### src/rtl/moore_det_pkg.sv
// ============================================================================
// moore_det_pkg : shared constants and helpers for the programmable detector
// Rev 1.0
// ============================================================================
`default_nettype none

package moore_det_pkg;

  localparam int              PAT_W_DEF       = 4;
  localparam logic [3:0]      PAT_DEFAULT_DEF = 4'b1101;
  localparam int              CNT_W_DEF       = 8;

  localparam logic            MODE_OVERLAP    = 1'b1;
  localparam logic            MODE_NONOVL     = 1'b0;

  // Width needed to hold a matched-prefix length of 0..pat_w.
  function automatic int len_w(input int pat_w);
    return $clog2(pat_w + 1);
  endfunction

endpackage

`default_nettype wire

### src/rtl/moore_det_next.sv
// ============================================================================
// moore_det_next : combinational next-state (longest prefix that is a suffix)
// Rev 1.0
// ============================================================================
`default_nettype none

module moore_det_next
  import moore_det_pkg::*;
#(
  parameter int PAT_W = PAT_W_DEF,
  parameter int LEN_W = len_w(PAT_W)
) (
  input  logic [PAT_W-1:0] pattern,
  input  logic [LEN_W-1:0] len,
  input  logic [LEN_W-1:0] s,
  input  logic             b,
  input  logic             overlap,
  output logic [LEN_W-1:0] s_next
);

  logic [LEN_W:0]   s_p1;
  logic [PAT_W-1:0] hit;

  assign s_p1 = {1'b0, s} + (LEN_W+1)'(1);

  // Candidate k: the last k bits of {pattern[0..s-1], b} equal pattern[0..k-1].
  // The older k-1 bits are pattern[s+1-k .. s-1], obtained by shifting.
  for (genvar k = 1; k <= PAT_W; k++) begin : g_k
    localparam logic [LEN_W:0]   K    = (LEN_W+1)'(k);
    localparam logic [PAT_W-1:0] MASK = PAT_W'((64'd1 << (k - 1)) - 64'd1);

    logic [PAT_W-1:0] suffix;

    assign suffix   = pattern >> (s_p1 - K);
    assign hit[k-1] = (K <= s_p1) && (K <= {1'b0, len}) &&
                      (pattern[k-1] == b) &&
                      (((suffix ^ pattern) & MASK) == '0);
  end

  always_comb begin
    s_next = '0;
    if ((s == len) && (overlap == MODE_NONOVL)) begin
      s_next = (b == pattern[0]) ? LEN_W'(1) : '0;
    end else begin
      for (int i = 0; i < PAT_W; i++) begin
        if (hit[i]) s_next = LEN_W'(i + 1);
      end
    end
  end

endmodule

`default_nettype wire

### src/rtl/moore_seq_detector.sv
// ============================================================================
// moore_seq_detector : programmable Moore serial pattern detector with counter
// Optional match counter enabled by MOORE_DET_CNT_EN. Rev 1.0
// ============================================================================
`default_nettype none

module moore_seq_detector
  import moore_det_pkg::*;
#(
  parameter int               PAT_W       = PAT_W_DEF,
  parameter logic [PAT_W-1:0] PAT_DEFAULT = PAT_W'(PAT_DEFAULT_DEF),
  parameter int               CNT_W       = CNT_W_DEF
) (
  input  logic                      clk,
  input  logic                      rst,
  input  logic                      cfg_we,
  input  logic [PAT_W-1:0]          cfg_pattern,
  input  logic [len_w(PAT_W)-1:0]   cfg_len,
  input  logic                      cfg_overlap,
  input  logic                      in_valid,
  input  logic                      in,
  output logic                      out,
  output logic [len_w(PAT_W)-1:0]   state_o,
  output logic [CNT_W-1:0]          match_cnt,
  output logic                      cnt_sat
);

  localparam int               LEN_W   = len_w(PAT_W);
  localparam logic [LEN_W-1:0] LEN_MAX = LEN_W'(PAT_W);

  logic [PAT_W-1:0] pattern_q, pattern_d;
  logic [LEN_W-1:0] len_q, len_d;
  logic [LEN_W-1:0] state_q, state_d;
  logic             overlap_q, overlap_d;
  logic             out_q, out_d;
  logic [LEN_W-1:0] step_s;
  logic [LEN_W-1:0] cfg_len_clamped;

  moore_det_next #(
    .PAT_W (PAT_W),
    .LEN_W (LEN_W)
  ) u_next (
    .pattern (pattern_q),
    .len     (len_q),
    .s       (state_q),
    .b       (in),
    .overlap (overlap_q),
    .s_next  (step_s)
  );

  always_comb begin
    cfg_len_clamped = cfg_len;
    if (cfg_len == '0) begin
      cfg_len_clamped = LEN_W'(1);
    end else if (cfg_len > LEN_MAX) begin
      cfg_len_clamped = LEN_MAX;
    end
  end

  // A config write wins over a coincident input bit, which is dropped.
  always_comb begin
    pattern_d = pattern_q;
    len_d     = len_q;
    overlap_d = overlap_q;
    state_d   = state_q;
    if (cfg_we) begin
      pattern_d = cfg_pattern;
      len_d     = cfg_len_clamped;
      overlap_d = cfg_overlap;
      state_d   = '0;
    end else if (in_valid) begin
      state_d   = step_s;
    end
    out_d = (state_d == len_d);
  end

  always_ff @(posedge clk) begin
    if (!rst) begin
      pattern_q <= PAT_DEFAULT;
      len_q     <= LEN_MAX;
      overlap_q <= MODE_OVERLAP;
      state_q   <= '0;
      out_q     <= 1'b0;
    end else begin
      pattern_q <= pattern_d;
      len_q     <= len_d;
      overlap_q <= overlap_d;
      state_q   <= state_d;
      out_q     <= out_d;
    end
  end

  assign out     = out_q;
  assign state_o = state_q;

`ifdef MOORE_DET_CNT_EN
  logic [CNT_W-1:0] cnt_q, cnt_d;
  logic             sat_q, sat_d;
  logic             match_step;

  assign match_step = in_valid && (step_s == len_q);

  always_comb begin
    cnt_d = cnt_q;
    sat_d = sat_q;
    if (cfg_we) begin
      cnt_d = '0;
      sat_d = 1'b0;
    end else begin
      if (match_step && (cnt_q != '1)) begin
        cnt_d = cnt_q + CNT_W'(1);
      end
      sat_d = sat_q | (cnt_d == '1);
    end
  end

  always_ff @(posedge clk) begin
    if (!rst) begin
      cnt_q <= '0;
      sat_q <= 1'b0;
    end else begin
      cnt_q <= cnt_d;
      sat_q <= sat_d;
    end
  end

  assign match_cnt = cnt_q;
  assign cnt_sat   = sat_q;
`else
  assign match_cnt = '0;
  assign cnt_sat   = 1'b0;
`endif

endmodule

`default_nettype wire
### config.mk
export PLATFORM = asap7
export DESIGN_NAME = moore_seq_detector
export DESIGN_NICKNAME = d
export VERILOG_FILES = /design/src/rtl/moore_det_pkg.sv /design/src/rtl/moore_det_next.sv /design/src/rtl/moore_seq_detector.sv
export SDC_FILE = /design/constraint.sdc
export NUM_CORES = 1
export LEC_CHECK = 0
export BUFFER_PORTS_ARGS = -buffer_cell BUFx2_ASAP7_75t_R
export CAP_MARGIN = 20
export CORE_MARGIN = 3
export CORE_UTILIZATION = 50
export CORNER = TC
export DETAILED_ROUTE_END_ITERATION = 8
export GPL_ROUTABILITY_DRIVEN = 0
export PLACE_DENSITY = 0.87
export SYNTH_ARGS = -nofsm -noshare
export SYNTH_HDL_FRONTEND = slang
export SYNTH_SLANG_ARGS = --single-unit
### constraint.sdc
# times in ps, capacitances in fF
create_clock -name clk -period 318 [get_ports clk]
set_clock_uncertainty 15 [all_clocks]
set_input_delay 15.9 -clock clk [delete_from_list [all_inputs] [get_ports clk]]
set_output_delay 15.9 -clock clk [all_outputs]
set_load 1 [all_outputs]
### asap7_excerpts/config.mk
# Some lines of asap7/config.mk
# A value set with ?= is a default, which the design's own settings replace.
export DONT_USE_CELLS          = *x1p*_ASAP7* *xp*_ASAP7*
export DONT_USE_CELLS          += SDF* ICG*
export IO_PLACER_H             ?= M4
export IO_PLACER_V             ?= M5
export PLACE_DENSITY ?= 0.60
export MIN_ROUTING_LAYER       ?= M2
export MIN_CLK_ROUTING_LAYER   ?= M4
export MAX_ROUTING_LAYER       ?= M7
### asap7_excerpts/tech.lef
# Some lines of asap7/lef/asap7_tech_1x_201209.lef
LAYER M2
  TYPE ROUTING ;
  DIRECTION HORIZONTAL ;
  WIDTH 0.018 ;
  PITCH 0.045 0.036 ;
END M2
LAYER M3
  TYPE ROUTING ;
  DIRECTION VERTICAL ;
  PITCH 0.036 ;
  WIDTH 0.018 ;
END M3
LAYER M4
  TYPE ROUTING ;
  DIRECTION HORIZONTAL ;
  PITCH 0.048 ;
  WIDTH 0.024 ;
END M4
LAYER M5
  TYPE ROUTING ;
  DIRECTION VERTICAL ;
  PITCH 0.048 ;
  WIDTH 0.024 ;
END M5
LAYER M6
  TYPE ROUTING ;
  DIRECTION HORIZONTAL ;
  PITCH 0.064 ;
  WIDTH 0.032 ;
END M6
LAYER M7
  TYPE ROUTING ;
  DIRECTION VERTICAL ;
  PITCH 0.064 ;
  WIDTH 0.032 ;
  TYPE ROUTING ;
  DIRECTION VERTICAL ;
END M7
# Some lines of asap7/lef/asap7sc7p5t_28_R_1x_220121a.lef
SITE asap7sc7p5t
  CLASS CORE ;
  SIZE 0.054 BY 0.270 ;
END asap7sc7p5t
### asap7_excerpts/setRC.tcl
# Some lines of asap7/setRC.tcl
# Resistance in kohm and capacitance in fF, per um of wire. Final timing uses extracted values instead.
set_layer_rc -layer M2 -resistance 4.62311E-02 -capacitance 1.84542E-01
set_layer_rc -layer M3 -resistance 3.63251E-02 -capacitance 1.53955E-01
set_layer_rc -layer M4 -resistance 2.03083E-02 -capacitance 1.89434E-01
set_layer_rc -layer M5 -resistance 1.93005E-02 -capacitance 1.71593E-01
set_layer_rc -layer M6 -resistance 1.18619E-02 -capacitance 1.76146E-01
set_layer_rc -layer M7 -resistance 1.25311E-02 -capacitance 1.47030E-01
set_wire_rc -signal -resistance 3.23151E-02 -capacitance 1.73323E-01
set_wire_rc -clock -resistance 5.13971E-02 -capacitance 1.44549E-01
### asap7_excerpts/cells.lib
/* Excerpt of the cell library that the flow read, with its values unchanged. Cells: for some kinds
   of gate, the type with the most total area after synthesis (run 1). It also covers part of the
   worst setup path after synthesis (run 1). Delay tables are given for some arcs of that path, cut
   to the rows and columns near its slews and loads. Where several tables fit an arc's edges, the
   slowest sets its delay; tables that set no delay on this path are left out. All files have the
   units and conditions of the first. Everything else is left out. */
/* asap7/lib/NLDM/asap7sc7p5t_AO_RVT_TT_nldm_211120.lib.gz */
library (asap7sc7p5t_AO_RVT_TT_nldm_211120) {
  delay_model : table_lookup;
  capacitive_load_unit (1,ff);
  leakage_power_unit : "1pW";
  time_unit : "1ps";
  voltage_unit : "1V";
  input_threshold_pct_fall : 50;
  input_threshold_pct_rise : 50;
  nom_temperature : 25;
  nom_voltage : 0.7;
  output_threshold_pct_fall : 50;
  output_threshold_pct_rise : 50;
  slew_lower_threshold_pct_fall : 10;
  slew_lower_threshold_pct_rise : 10;
  slew_upper_threshold_pct_fall : 90;
  slew_upper_threshold_pct_rise : 90;
  operating_conditions (PVT_0P7V_25C) {
    process : 1;
    temperature : 25;
    voltage : 0.7;
  }
  lu_table_template (delay_template_7x7_x1) {
    variable_1 : input_net_transition;
    variable_2 : total_output_net_capacitance;
  }
  cell (AO32x1_ASAP7_75t_R) {
    area : 0.11664;
    pin (Y) {
      direction : output;
      function : "(A1 * A2 * A3) + (B1 * B2)";
      max_capacitance : 46.08;
      timing () {
        related_pin : "B1";
        timing_sense : positive_unate;
        timing_type : combinational;
        when : "(A1 * A2 * !A3 * B2)";
        cell_fall (delay_template_7x7_x1) {
          index_1 ("10, 20");
          index_2 ("0.72, 1.44");
          values ( \
            "29.5465, 33.0748", \
            "32.463, 35.9005" \
          );
        }
      }
    }
    pin (A1) {
      direction : input;
      capacitance : 0.502399;
      rise_capacitance : 0.498511;
      fall_capacitance : 0.502399;
    }
    pin (A2) {
      direction : input;
      capacitance : 0.416872;
      rise_capacitance : 0.416872;
      fall_capacitance : 0.413182;
    }
    pin (A3) {
      direction : input;
      capacitance : 0.465327;
      rise_capacitance : 0.465327;
      fall_capacitance : 0.461051;
    }
    pin (B1) {
      direction : input;
      capacitance : 0.443051;
      rise_capacitance : 0.443051;
      fall_capacitance : 0.443037;
    }
    pin (B2) {
      direction : input;
      capacitance : 0.401133;
      rise_capacitance : 0.401133;
      fall_capacitance : 0.395474;
    }
  }
}
/* asap7/lib/NLDM/asap7sc7p5t_INVBUF_RVT_TT_nldm_220122.lib.gz */
library (asap7sc7p5t_INVBUF_RVT_TT_nldm_211120) {
  lu_table_template (delay_template_7x7_x1) {
    variable_1 : input_net_transition;
    variable_2 : total_output_net_capacitance;
  }
  cell (BUFx2_ASAP7_75t_R) {
    area : 0.0729;
    leakage_power () {
      value : 136.426;
    }
    pin (Y) {
      direction : output;
      function : "A";
      max_capacitance : 92.16;
    }
    pin (A) {
      direction : input;
      capacitance : 0.534279;
      rise_capacitance : 0.534279;
      fall_capacitance : 0.53423;
    }
  }
  cell (BUFx6f_ASAP7_75t_R) {
    area : 0.1458;
    pin (Y) {
      direction : output;
      function : "A";
      max_capacitance : 184.32;
      timing () {
        related_pin : "A";
        timing_sense : positive_unate;
        timing_type : combinational;
        cell_fall (delay_template_7x7_x1) {
          index_1 ("10, 20, 40");
          index_2 ("2.88, 5.76, 11.52");
          values ( \
            "17.6858, 19.9362, 23.7036", \
            "21.2604, 23.4789, 27.2467", \
            "27.2737, 29.6023, 33.501" \
          );
        }
      }
    }
    pin (A) {
      direction : input;
      capacitance : 1.20287;
      rise_capacitance : 1.20169;
      fall_capacitance : 1.20287;
    }
  }
}
/* asap7/lib/NLDM/asap7sc7p5t_OA_RVT_TT_nldm_211120.lib.gz */
library (asap7sc7p5t_OA_RVT_TT_nldm_211120) {
  lu_table_template (delay_template_7x7_x1) {
    variable_1 : input_net_transition;
    variable_2 : total_output_net_capacitance;
  }
  cell (OA211x2_ASAP7_75t_R) {
    area : 0.11664;
    pin (Y) {
      direction : output;
      function : "(A1 * B * C) + (A2 * B * C)";
      max_capacitance : 92.16;
      timing () {
        related_pin : "B";
        timing_sense : positive_unate;
        timing_type : combinational;
        when : "(A1 * A2 * C)";
        cell_fall (delay_template_7x7_x1) {
          index_1 ("10, 20, 40");
          index_2 ("1.44, 2.88");
          values ( \
            "36.8354, 40.8781", \
            "40.1358, 44.159", \
            "47.7278, 51.6978" \
          );
        }
      }
    }
    pin (A1) {
      direction : input;
      capacitance : 0.488092;
      rise_capacitance : 0.483123;
      fall_capacitance : 0.488092;
    }
    pin (A2) {
      direction : input;
      capacitance : 0.516908;
      rise_capacitance : 0.516651;
      fall_capacitance : 0.516908;
    }
    pin (B) {
      direction : input;
      capacitance : 0.393812;
      rise_capacitance : 0.393812;
      fall_capacitance : 0.387549;
    }
    pin (C) {
      direction : input;
      capacitance : 0.404454;
      rise_capacitance : 0.404454;
      fall_capacitance : 0.395856;
    }
  }
}
/* asap7/lib/NLDM/asap7sc7p5t_SEQ_RVT_TT_nldm_220123.lib */
library (asap7sc7p5t_SEQ_RVT_TT_nldm_220123) {
  lu_table_template (delay_template_7x7) {
    variable_1 : input_net_transition;
    variable_2 : total_output_net_capacitance;
  }
  cell (DFFHQNx1_ASAP7_75t_R) {
    area : 0.2916;
    leakage_power () {
      value : 229.737;
    }
    pin (QN) {
      direction : output;
      function : "IQN";
      max_capacitance : 46.08;
      timing () {
        related_pin : "CLK";
        timing_sense : non_unate;
        timing_type : rising_edge;
        cell_fall (delay_template_7x7) {
          index_1 ("5, 10");
          index_2 ("0.72, 1.44");
          values ( \
            "45.3965, 50.6291", \
            "47.1353, 52.3665" \
          );
        }
      }
    }
    pin (CLK) {
      direction : input;
      capacitance : 0.474736;
      rise_capacitance : 0.474467;
      fall_capacitance : 0.474736;
    }
    pin (D) {
      direction : input;
      capacitance : 0.558822;
      rise_capacitance : 0.558822;
      fall_capacitance : 0.555706;
    }
    ff (IQN,IQNN) {
      clocked_on : "CLK";
      next_state : "!D";
    }
  }
}
/* asap7/lib/NLDM/asap7sc7p5t_SIMPLE_RVT_TT_nldm_211120.lib.gz */
library (asap7sc7p5t_SIMPLE_RVT_TT_nldm_211120) {
  lu_table_template (delay_template_7x7_x1) {
    variable_1 : input_net_transition;
    variable_2 : total_output_net_capacitance;
  }
  cell (NAND2x1_ASAP7_75t_R) {
    area : 0.08748;
    leakage_power () {
      value : 91.2355;
    }
    pin (Y) {
      direction : output;
      function : "(!A) + (!B)";
      max_capacitance : 46.08;
    }
    pin (A) {
      direction : input;
      capacitance : 0.990183;
      rise_capacitance : 0.990183;
      fall_capacitance : 0.953971;
    }
    pin (B) {
      direction : input;
      capacitance : 0.990331;
      rise_capacitance : 0.988843;
      fall_capacitance : 0.990331;
    }
  }
  cell (OR3x1_ASAP7_75t_R) {
    area : 0.08748;
    pin (Y) {
      direction : output;
      function : "(A) + (B) + (C)";
      max_capacitance : 46.08;
      timing () {
        related_pin : "C";
        timing_sense : positive_unate;
        timing_type : combinational;
        cell_fall (delay_template_7x7_x1) {
          index_1 ("10, 20");
          index_2 ("0.72, 1.44, 2.88");
          values ( \
            "29.074, 32.6708, 38.621", \
            "31.1625, 34.7543, 40.6799" \
          );
        }
      }
    }
    pin (A) {
      direction : input;
      capacitance : 0.591509;
      rise_capacitance : 0.591509;
      fall_capacitance : 0.589412;
    }
    pin (B) {
      direction : input;
      capacitance : 0.553062;
      rise_capacitance : 0.541743;
      fall_capacitance : 0.553062;
    }
    pin (C) {
      direction : input;
      capacitance : 0.553348;
      rise_capacitance : 0.540973;
      fall_capacitance : 0.553348;
    }
  }
  cell (XNOR2x1_ASAP7_75t_R) {
    area : 0.17496;
    pin (Y) {
      direction : output;
      function : "(A * B) + (!A * !B)";
      max_capacitance : 46.08;
      timing () {
        related_pin : "B";
        timing_sense : positive_unate;
        timing_type : combinational;
        when : "A";
        cell_fall (delay_template_7x7_x1) {
          index_1 ("10, 20, 40, 80");
          index_2 ("0.72, 1.44, 2.88");
          values ( \
            "19.1761, 21.5968, 26.0556", \
            "22.696, 25.1206, 29.5674", \
            "28.4958, 30.9651, 35.5032", \
            "36.5114, 39.0664, 43.6352" \
          );
        }
      }
    }
    pin (A) {
      direction : input;
      capacitance : 1.51956;
      rise_capacitance : 1.48636;
      fall_capacitance : 1.51956;
    }
    pin (B) {
      direction : input;
      capacitance : 1.51635;
      rise_capacitance : 1.50544;
      fall_capacitance : 1.51635;
    }
  }
}
# [Cells and area after synthesis (run 1), for the excerpt's cell types]
[synth_cells_by_type] cell_type="DFFHQNx1" count=12 total_area_um2=3.499
[synth_cells_by_type] cell_type="BUFx2" count=17 total_area_um2=1.239
[synth_cells_by_type] cell_type="NAND2x1" count=13 total_area_um2=1.137
[synth_cells_by_type] cell_type="OA211x2" count=5 total_area_um2=0.583
[synth_cells_by_type] cell_type="AO32x1" count=3 total_area_um2=0.350
[synth_cells_by_type] cell_type="XNOR2x1" count=2 total_area_um2=0.350
[synth_cells_by_type] cell_type="BUFx6f" count=2 total_area_um2=0.292
[synth_cells_by_type] cell_type="OR3x1" count=3 total_area_um2=0.262
[synth_cells_by_type] cell_type="types not in the excerpt (23)" count=91 total_area_um2=8.996
[synth_cells_by_type] cell_type="total" count=148 total_area_um2=16.709

# [Slew, load and delay along the worst setup path after synthesis (run 1)]
# Ideal clock, no wire load.
[synth_launch] kind="register to register" launch_clk_at_ps=0.0
[synth_path_arcs] cell_type="DFFHQNx1" pins="CLK->QN" edges="rise->fall" in_slew_ps=0.0 output_load_fF=1.20 cell_delay_ps=47.2 out_arrival_ps=47.2
[synth_path_arcs] cell_type="BUFx6f" pins="A->Y" edges="fall->fall" in_slew_ps=22.9 output_load_fF=6.40 cell_delay_ps=24.8 out_arrival_ps=72.0
[synth_path_arcs] cell_type="AO32x1" pins="B1->Y" edges="fall->fall" in_slew_ps=12.2 output_load_fF=1.11 cell_delay_ps=32.1 out_arrival_ps=104.0
[synth_path_arcs] cell_type="OR3x1" pins="C->Y" edges="fall->fall" in_slew_ps=14.6 output_load_fF=0.51 cell_delay_ps=29.0 out_arrival_ps=133.0
[synth_path_arcs] cell_type="OR5x1" pins="E->Y" edges="fall->fall" in_slew_ps=10.7 output_load_fF=0.39 cell_delay_ps=44.6 out_arrival_ps=177.6
[synth_path_arcs] cell_type="OA211x2" pins="B->Y" edges="fall->fall" in_slew_ps=13.6 output_load_fF=0.91 cell_delay_ps=36.6 out_arrival_ps=214.1
[synth_path_arcs] cell_type="AO31x2" pins="B->Y" edges="fall->fall" in_slew_ps=13.8 output_load_fF=0.41 cell_delay_ps=20.3 out_arrival_ps=234.4
[synth_path_arcs] cell_type="AO32x1" pins="A2->Y" edges="fall->fall" in_slew_ps=6.0 output_load_fF=2.04 cell_delay_ps=34.0 out_arrival_ps=268.4
[synth_path_arcs] cell_type="XNOR2x1" pins="B->Y" edges="fall->fall" in_slew_ps=20.4 output_load_fF=0.39 cell_delay_ps=21.7 out_arrival_ps=290.1
[synth_path_arcs] cell_type="OA211x2" pins="B->Y" edges="fall->fall" in_slew_ps=11.1 output_load_fF=0.56 cell_delay_ps=34.7 out_arrival_ps=324.8
[synth_capture] arrival_ps=324.8 required_ps=296.2 path_slack_ps=-28.6

==> results of run 1 <==
## routing by layer
layer	track usage, %	vias up	share of wire, %
M7	0	-	0
M6	0	0	0
M5	1.473	0	6.2
M4	2.002	15	13
M3	6.890	88	47
M2	6.901	742	33
M1	-	589	-
## synthesized netlist by cell type, types with 2 or more instances
cell type	instances	share of area, %
NAND2x1	13	6.8
AND2x2	9	4.7
XOR2x2	4	3.8
XNOR2x1	2	2.1
OR4x1	6	3.7
BUFx6f	2	1.7
OR3x1	3	1.6
NOR2x1	5	2.6
OR2x2	2	1.0
OA211x2	5	3.5
AND3x1	7	3.7
AO32x1	3	2.1
OR5x1	2	1.4
BUFx2	17	7.4
AND4x1	5	3.1
OA21x2	5	3.1
INVx1	14	3.7
OAI21x1	7	4.9
AO21x1	11	5.8
XNOR2x2	4	3.8
DFFHQNx1	12	21
## per-stage QoR
stage | area, sq um | utilization (%) | power [W]
after floorplan | 17.06 | - | 0.00008204
final | 21.46 | 69.43 | 0.0001232
after global placement | 19.87 | 64.29 | 0.00008877
after global routing | 21.46 | 69.43 | 0.0001273
after CTS | 21.37 | 69.15 | 0.0001226
after detailed placement | 19.87 | 64.29 | 0.00008930
## power groups by stage
stage / logic, W / clock network, W / registers, W
after global routing: 0.0000454 / 0.0000332 / 0.0000486
final: 0.0000434 / 0.0000312 / 0.0000485
after floorplan: 0.0000320 / 0 / 0.0000501
after global placement: 0.0000386 / 0 / 0.0000502
after detailed placement: 0.0000391 / 0 / 0.0000502
after CTS: 0.0000425 / 0.0000314 / 0.0000486
## worst max path at each step
stage,start,endpoint,slack [ps]
floorplan,len_q[2]$_SDFF_PN1_,out$_SDFF_PN0_,-24
finish,state_o[2]$_SDFF_PN0_,out$_SDFF_PN0_,-26
detailed placement,state_o[2]$_SDFF_PN0_,out$_SDFF_PN0_,-24
global route,state_o[2]$_SDFF_PN0_,out$_SDFF_PN0_,-29
CTS,state_o[2]$_SDFF_PN0_,out$_SDFF_PN0_,-27
global placement,state_o[2]$_SDFF_PN0_,out$_SDFF_PN0_,-20
## worst reg2reg max path, stage delays in order (launching register included)
cell      delay, ps
DFFHQNx1         69
AO32x1           40
OR3x1            30
OR5x1            37
OA211x2          37
AO31x2           21
AO32x1           35
XNOR2x1          23
OA211x2          35
## final cells by class
type	instances	share of cell area, %
Timing Repair Buffer	56	20.99
Sequential cell	12	16.30
Tap cell	40	5.435
Inverter	14	2.921
Tie cell	9	1.834
Clock buffer	4	1.562
Multi-Input combinational cell	101	50.95
## sequential cells by signal, indices dropped and copies added, names as in the netlist
| signal | cells |
|---|---|
| pattern_q | 4 |
| out | 1 |
| state_o | 3 |
| overlap_q | 1 |
| len_q | 3 |
## what timing repair did
item	CTS	global route
setup buffers	0	2
cloned	1	0
gates resized for setup	3	1
pin swaps	5	3
endpoints found under the hold margin	9	0
hold buffers	14	0
endpoints found under the setup margin	2	3
## cells by family (layout without fill, tap and decap cells)
kind of cell              count (synthesis)  count (layout)  synth area share (%)
other                                     1               9                0.2618
xor gates and xnor gates                 10              10                 9.773
and+or+nand+nor                          53              53                 29.49
DFF                                      12              12                 20.94
buffers and inverters                    34              74                 13.35
AOI/OAI and AO/OA                        38              38                 26.18
==> qor.yml, run 1 <==
run_status:
  status: "finished, violations left"
  violations: "negative setup slack"
final_layout:
  fin_cells: 236
  diodes: 0
  layout_common_cells: "BUFx2 (34), BUFx3 (24), INVx1 (13), NAND2x1 (13), DFFHQNx1 (12)"
  syn_to_final_growth_pct: 28.44
  seqCellArea_sq_um: 3.499
  layout_commonest_cell: "BUFx2"
  drive_above_1_share_pct: 46.94
  nets: 210
  multi_input_area_sq_um: 10.94
  nFillCells: 152
worst_hold_path:
  hold_depth: 4
  hp-start: "cfg_len[2]"
  holdPathEnd: "len_q[2]$_SDFF_PN1_"
  holdCritPathClass: "input port to flip-flop"
sta:
  slew_violations: 0
  timing.hold.ws_ps: 4.285
  timing.final.crit_share_pct: 108.1
  finalHoldViolCount: 0
  setup_viol: 2
  fmax_mhz: 2910
  rsz0062_at_grt: "true"
  relSlewSlack_pct: 82.29
  tightest_slew_ps: 56.69
  layout_setup_ws_ps: -25.61
  post-route-min-period_ps: 343.6
  setup-tns-final_ps: -35.11
logic_synthesis:
  synth_area_sq_um: 16.71
  synth_cell_types: 31
  syn_inst: 148
  syn_area_per_cell_sq_um: 0.1129
  ys_ff_latch: 12
  yosysSeqAreaShare_pct: 20.94
  synth_ff_type: "DFFHQNx1"
  yosysWarnings: 1
  synth-async-reset-ratio_pct: 0
setup_path:
  start_kind: "flip-flop"
  crit_cells: 8
  r2r_setup_slack_ps: -26
  rr_worst_depth: 8
  reg2reg_from: "state_o[2]$_SDFF_PN0_"
  cp_max_fo: 5
  crit_chain: "AO32x1 > OR3x1 > OR5x1 > OA211x2 > AO31x2 > AO32x1 > XNOR2x1 > OA211x2"
  crit_family: "compound AO/OA/AOI/OAI gates"
  r2r-end: "out$_SDFF_PN0_"
  critical_path.max_stage_delay_ps: 69
  cp.arrival_ps: 368
  critPathSlowestCell: "DFFHQNx1"
  cp.required_ps: 342
  cp-end-kind: "flip-flop"
  criticalPathCategory: "flip-flop to flip-flop"
  crit_buf_inv: 0
routing:
  wl_m4_um: 52
  vias: 1434
  drc: 0
  m2_length_um: 134
  drtAntennaViolNets: 0
  dr_wl_m3_um: 189
  dr.pass1.iters: 3
  drt_wl_total_um: 401
  drt-initial-drc-count: 28
  wire_per_inst_um: 1.699
  viasPerCell: 6.076
pwr:
  power_switching_w: 0.00003759
  pwr-share-clk_pct: 25.3
  peakVddDrop_mv: 2.382
  power_frac_seq_pct: 39.4
  power_leakage_nw: 20.21
  p_int_w: 0.00008554
  p_per_area_mw_per_mm2: 5738
  combPwrFrac_pct: 35.2
  switching_share_pct: 30.53
floorplan:
  die_width_um: 11.78
  die_h_um: 11.78
  die_area_sq_um: 138.8
  start_util_pct: 54.06
  rows: 20
  core_area_sq_um: 30.91
  num_io_pins: 26
placed_design:
  place_inst: 216
  preCtsSetupSlack_ps: -24.38
  io_buffer_count: 16
  hpwl_um: 324.4
grt:
  grt_max_degree: 17
  grt-ovfl-total: 0
  first_global_vias: 1395
  grt_pass1_wl_um: 637
  track_usage_pct: 3.532
run:
  maxCapViolCount: 0
clocking:
  insertion_delay_ps: 42
  htree_levels: 1
  cts_tree: "built"
  cts_root_buffer: "BUFx2"
  cts_max_path_buffers: 2
  clk_pin_slew_ps: 23
  cts_buffers: 3
  cts_sinks: 12
Note: power is estimated with default switching activity, not from simulation.
==> run 2: changes to the inputs <==
==> constraint.sdc (replaced) <==
# times in ps, capacitances in fF
create_clock -name clk -period 310 [get_ports clk]
set_clock_uncertainty 15 [all_clocks]
set_input_delay 15.5 -clock clk [delete_from_list [all_inputs] [get_ports clk]]
set_output_delay 15.5 -clock clk [all_outputs]
set_load 1 [all_outputs]
==> run 2 against run 1 <==
The flow still finishes with violations (negative setup slack). Wire length rose by 5.2%. Power rose by 3.0%. Via count rose by 2.0%. Sequential power rose by 3%. Non-clock buffer count rose by 3. Worst hold slack got worse by 0.45 ps. Maximum frequency fell by 0.44%. Die area did not move.
==> qor.yml, run 2 (synthesis gave the netlist of run 1 again) <==
pwr:
  peakVddDrop_mv: 2.543
  power_w: 0.0001268
  power_leakage_nw: 20.90
  p_per_area_mw_per_mm2: 5827
final_layout:
  layout_common_cells: "BUFx2 (34), BUFx3 (26), INVx1 (14)"
  nets: 213
  diodes: 0
  layout_commonest_cell: "BUFx2"
  nFillCells: 164
  syn_to_final_growth_pct: 30.28
  fin_cells: 239
  drive_above_1_share_pct: 47.24
  multi_input_area_sq_um: 10.94
  largest_register: "pattern_q"
  largest_reg_flops: 4
  seqCellArea_sq_um: 3.499
setup_path:
  cp.arrival_ps: 371
  cp-end-kind: "flip-flop"
  crit_cells: 8
  crit_end: "out$_SDFF_PN0_"
  r2r-end: "out$_SDFF_PN0_"
  cp_max_fo: 4
  r2r_setup_slack_ps: -35
  rr_worst_depth: 8
  cp.required_ps: 336
  critical_path.max_stage_delay_ps: 67
  crit_family: "compound AO/OA/AOI/OAI gates"
  crit_chain: "AO32x1 > OR3x1 > OR5x1 > OA211x2 > AO31x2 > AO32x1 > XNOR2x1 > OA211x2"
  crit_path_start: "state_o[1]$_SDFF_PN0_"
  start_kind: "flip-flop"
  criticalPathCategory: "flip-flop to flip-flop"
  reg2reg_from: "state_o[1]$_SDFF_PN0_"
  crit_buf_inv: 0
  critPathSlowestCell: "DFFHQNx1"
sta:
  slew_violations: 0
  tightest_slew_ps: 54.51
  fmax_mhz: 2897
  relSlewSlack_pct: 82.97
  setup_viol: 2
  timing.final.crit_share_pct: 111.3
  layout_setup_ws_ps: -35.13
  finalHoldViolCount: 0
  rsz0062_at_grt: "true"
  post-route-min-period_ps: 345.1
grt:
  grt-ovfl-total: 0
  grt_pass1_wl_um: 660
  first_global_vias: 1430
  grt_max_degree: 17
  track_usage_pct: 3.651
run_status:
  status: "finished, violations left"
  violations: "negative setup slack"
clocking:
  cts_root_buffer: "BUFx2"
  insertion_delay_ps: 41
  cts_buffers: 3
  clk_pin_slew_ps: 24
  postCtsResizedCells: 0
  cts_max_path_buffers: 2
  htree_levels: 1
  cts_sinks: 12
  cts_tree: "built"
floorplan:
  core_area_sq_um: 30.91
  start_util_pct: 54.06
  die_area_sq_um: 138.8
  die_h_um: 11.78
  rows: 20
  num_io_pins: 26
  die_width_um: 11.78
routing:
  drt_wl_total_um: 422
  drc: 0
  drt-initial-drc-count: 27
  vias: 1463
  viasPerCell: 6.121
  dr.pass1.iters: 3
  drtAntennaViolNets: 0
  wire_per_inst_um: 1.766
placed_design:
  io_buffer_count: 16
  place_inst: 218
  hpwl_um: 345
worst_hold_path:
  holdCritPathClass: "input port to flip-flop"
  hp-start: "cfg_len[2]"
run:
  maxCapViolCount: 0
-- run 2: cell types whose count changed in the layout (fill, tap and decap cells not counted), sizes merged --
cell	previous run	this run
BUF	60	63
-- run 2: worst min-delay path: cells and delay by family --
kind,cells,cell delay (ps)
AO/OA/AOI/OAI,1,28
buffers and inverters,3,33
-- run 2: timing repair --
item                                   4_1_cts  5_1_grt
gates cloned                                 0        0
setup endpoints to repair                    3        3
setup buffers                                2        0
pin swaps                                    5        0
hold buffers                                15        0
endpoints found under the hold margin       10        0
-- run 2: report_power, final --
part | leakage, nW | internal, W | switching (W)
clock network | 0.341 | 0.0000158 | 0.0000160
registers | 2.66 | 0.0000481 | 0.00000164
logic | 17.9 | 0.0000241 | 0.0000211
total | 20.9 | 0.0000881 | 0.0000388
-- run 2: stage by stage --
stage / instance area (sq um) / TNS, ps / utilization, % / hold WS (ps) / setup WS, ps
3_5_place_dp: 20.16 / -49.40 / 65.24 / 24.73 / -36.91
5_1_grt: 21.77 / -58.96 / 70.42 / 3.223 / -39.00
2_1_floorplan: 17.09 / -34.40 / - / 4.820 / -32.45
6_report: 21.77 / -44.45 / 70.42 / 3.838 / -35.13
4_1_cts: 21.77 / -39.94 / 70.42 / 2.798 / -33.26
3_3_place_gp: 20.16 / -44.23 / 65.24 / 23.74 / -33.84
-- run 2: how the worst min path moves through the flow --
stage | endpoint | slack (ps) | cells past startpoint
floorplan | state_o[2]$_SDFF_PN0_ | 5 | 1
global placement | pattern_q[2]$_SDFFE_PN1P_ | 24 | 3
detailed placement | pattern_q[2]$_SDFFE_PN1P_ | 25 | 3
CTS | len_q[2]$_SDFF_PN1_ | 3 | 4
global route | len_q[2]$_SDFF_PN1_ | 3 | 4
finish | len_q[2]$_SDFF_PN1_ | 4 | 4
-- run 2: cell type report --
cell class | count | share of cell area (%)
multi-input cells | 101 | 50.23
repair buffers | 59 | 22.17
flip-flops and latches | 12 | 16.08
well taps | 40 | 5.358
inverters | 14 | 2.813
tie cells | 9 | 1.808
clock buffers | 4 | 1.541
-- run 2: routing by layer --
metal	track usage, %	vias to the layer above	wire length, um
M1	-	595	-
M2	6.745	745	124
M3	7.946	103	220
M4	1.799	20	57
M5	1.149	0	19
M6	0	0	0
M7	0	-	0
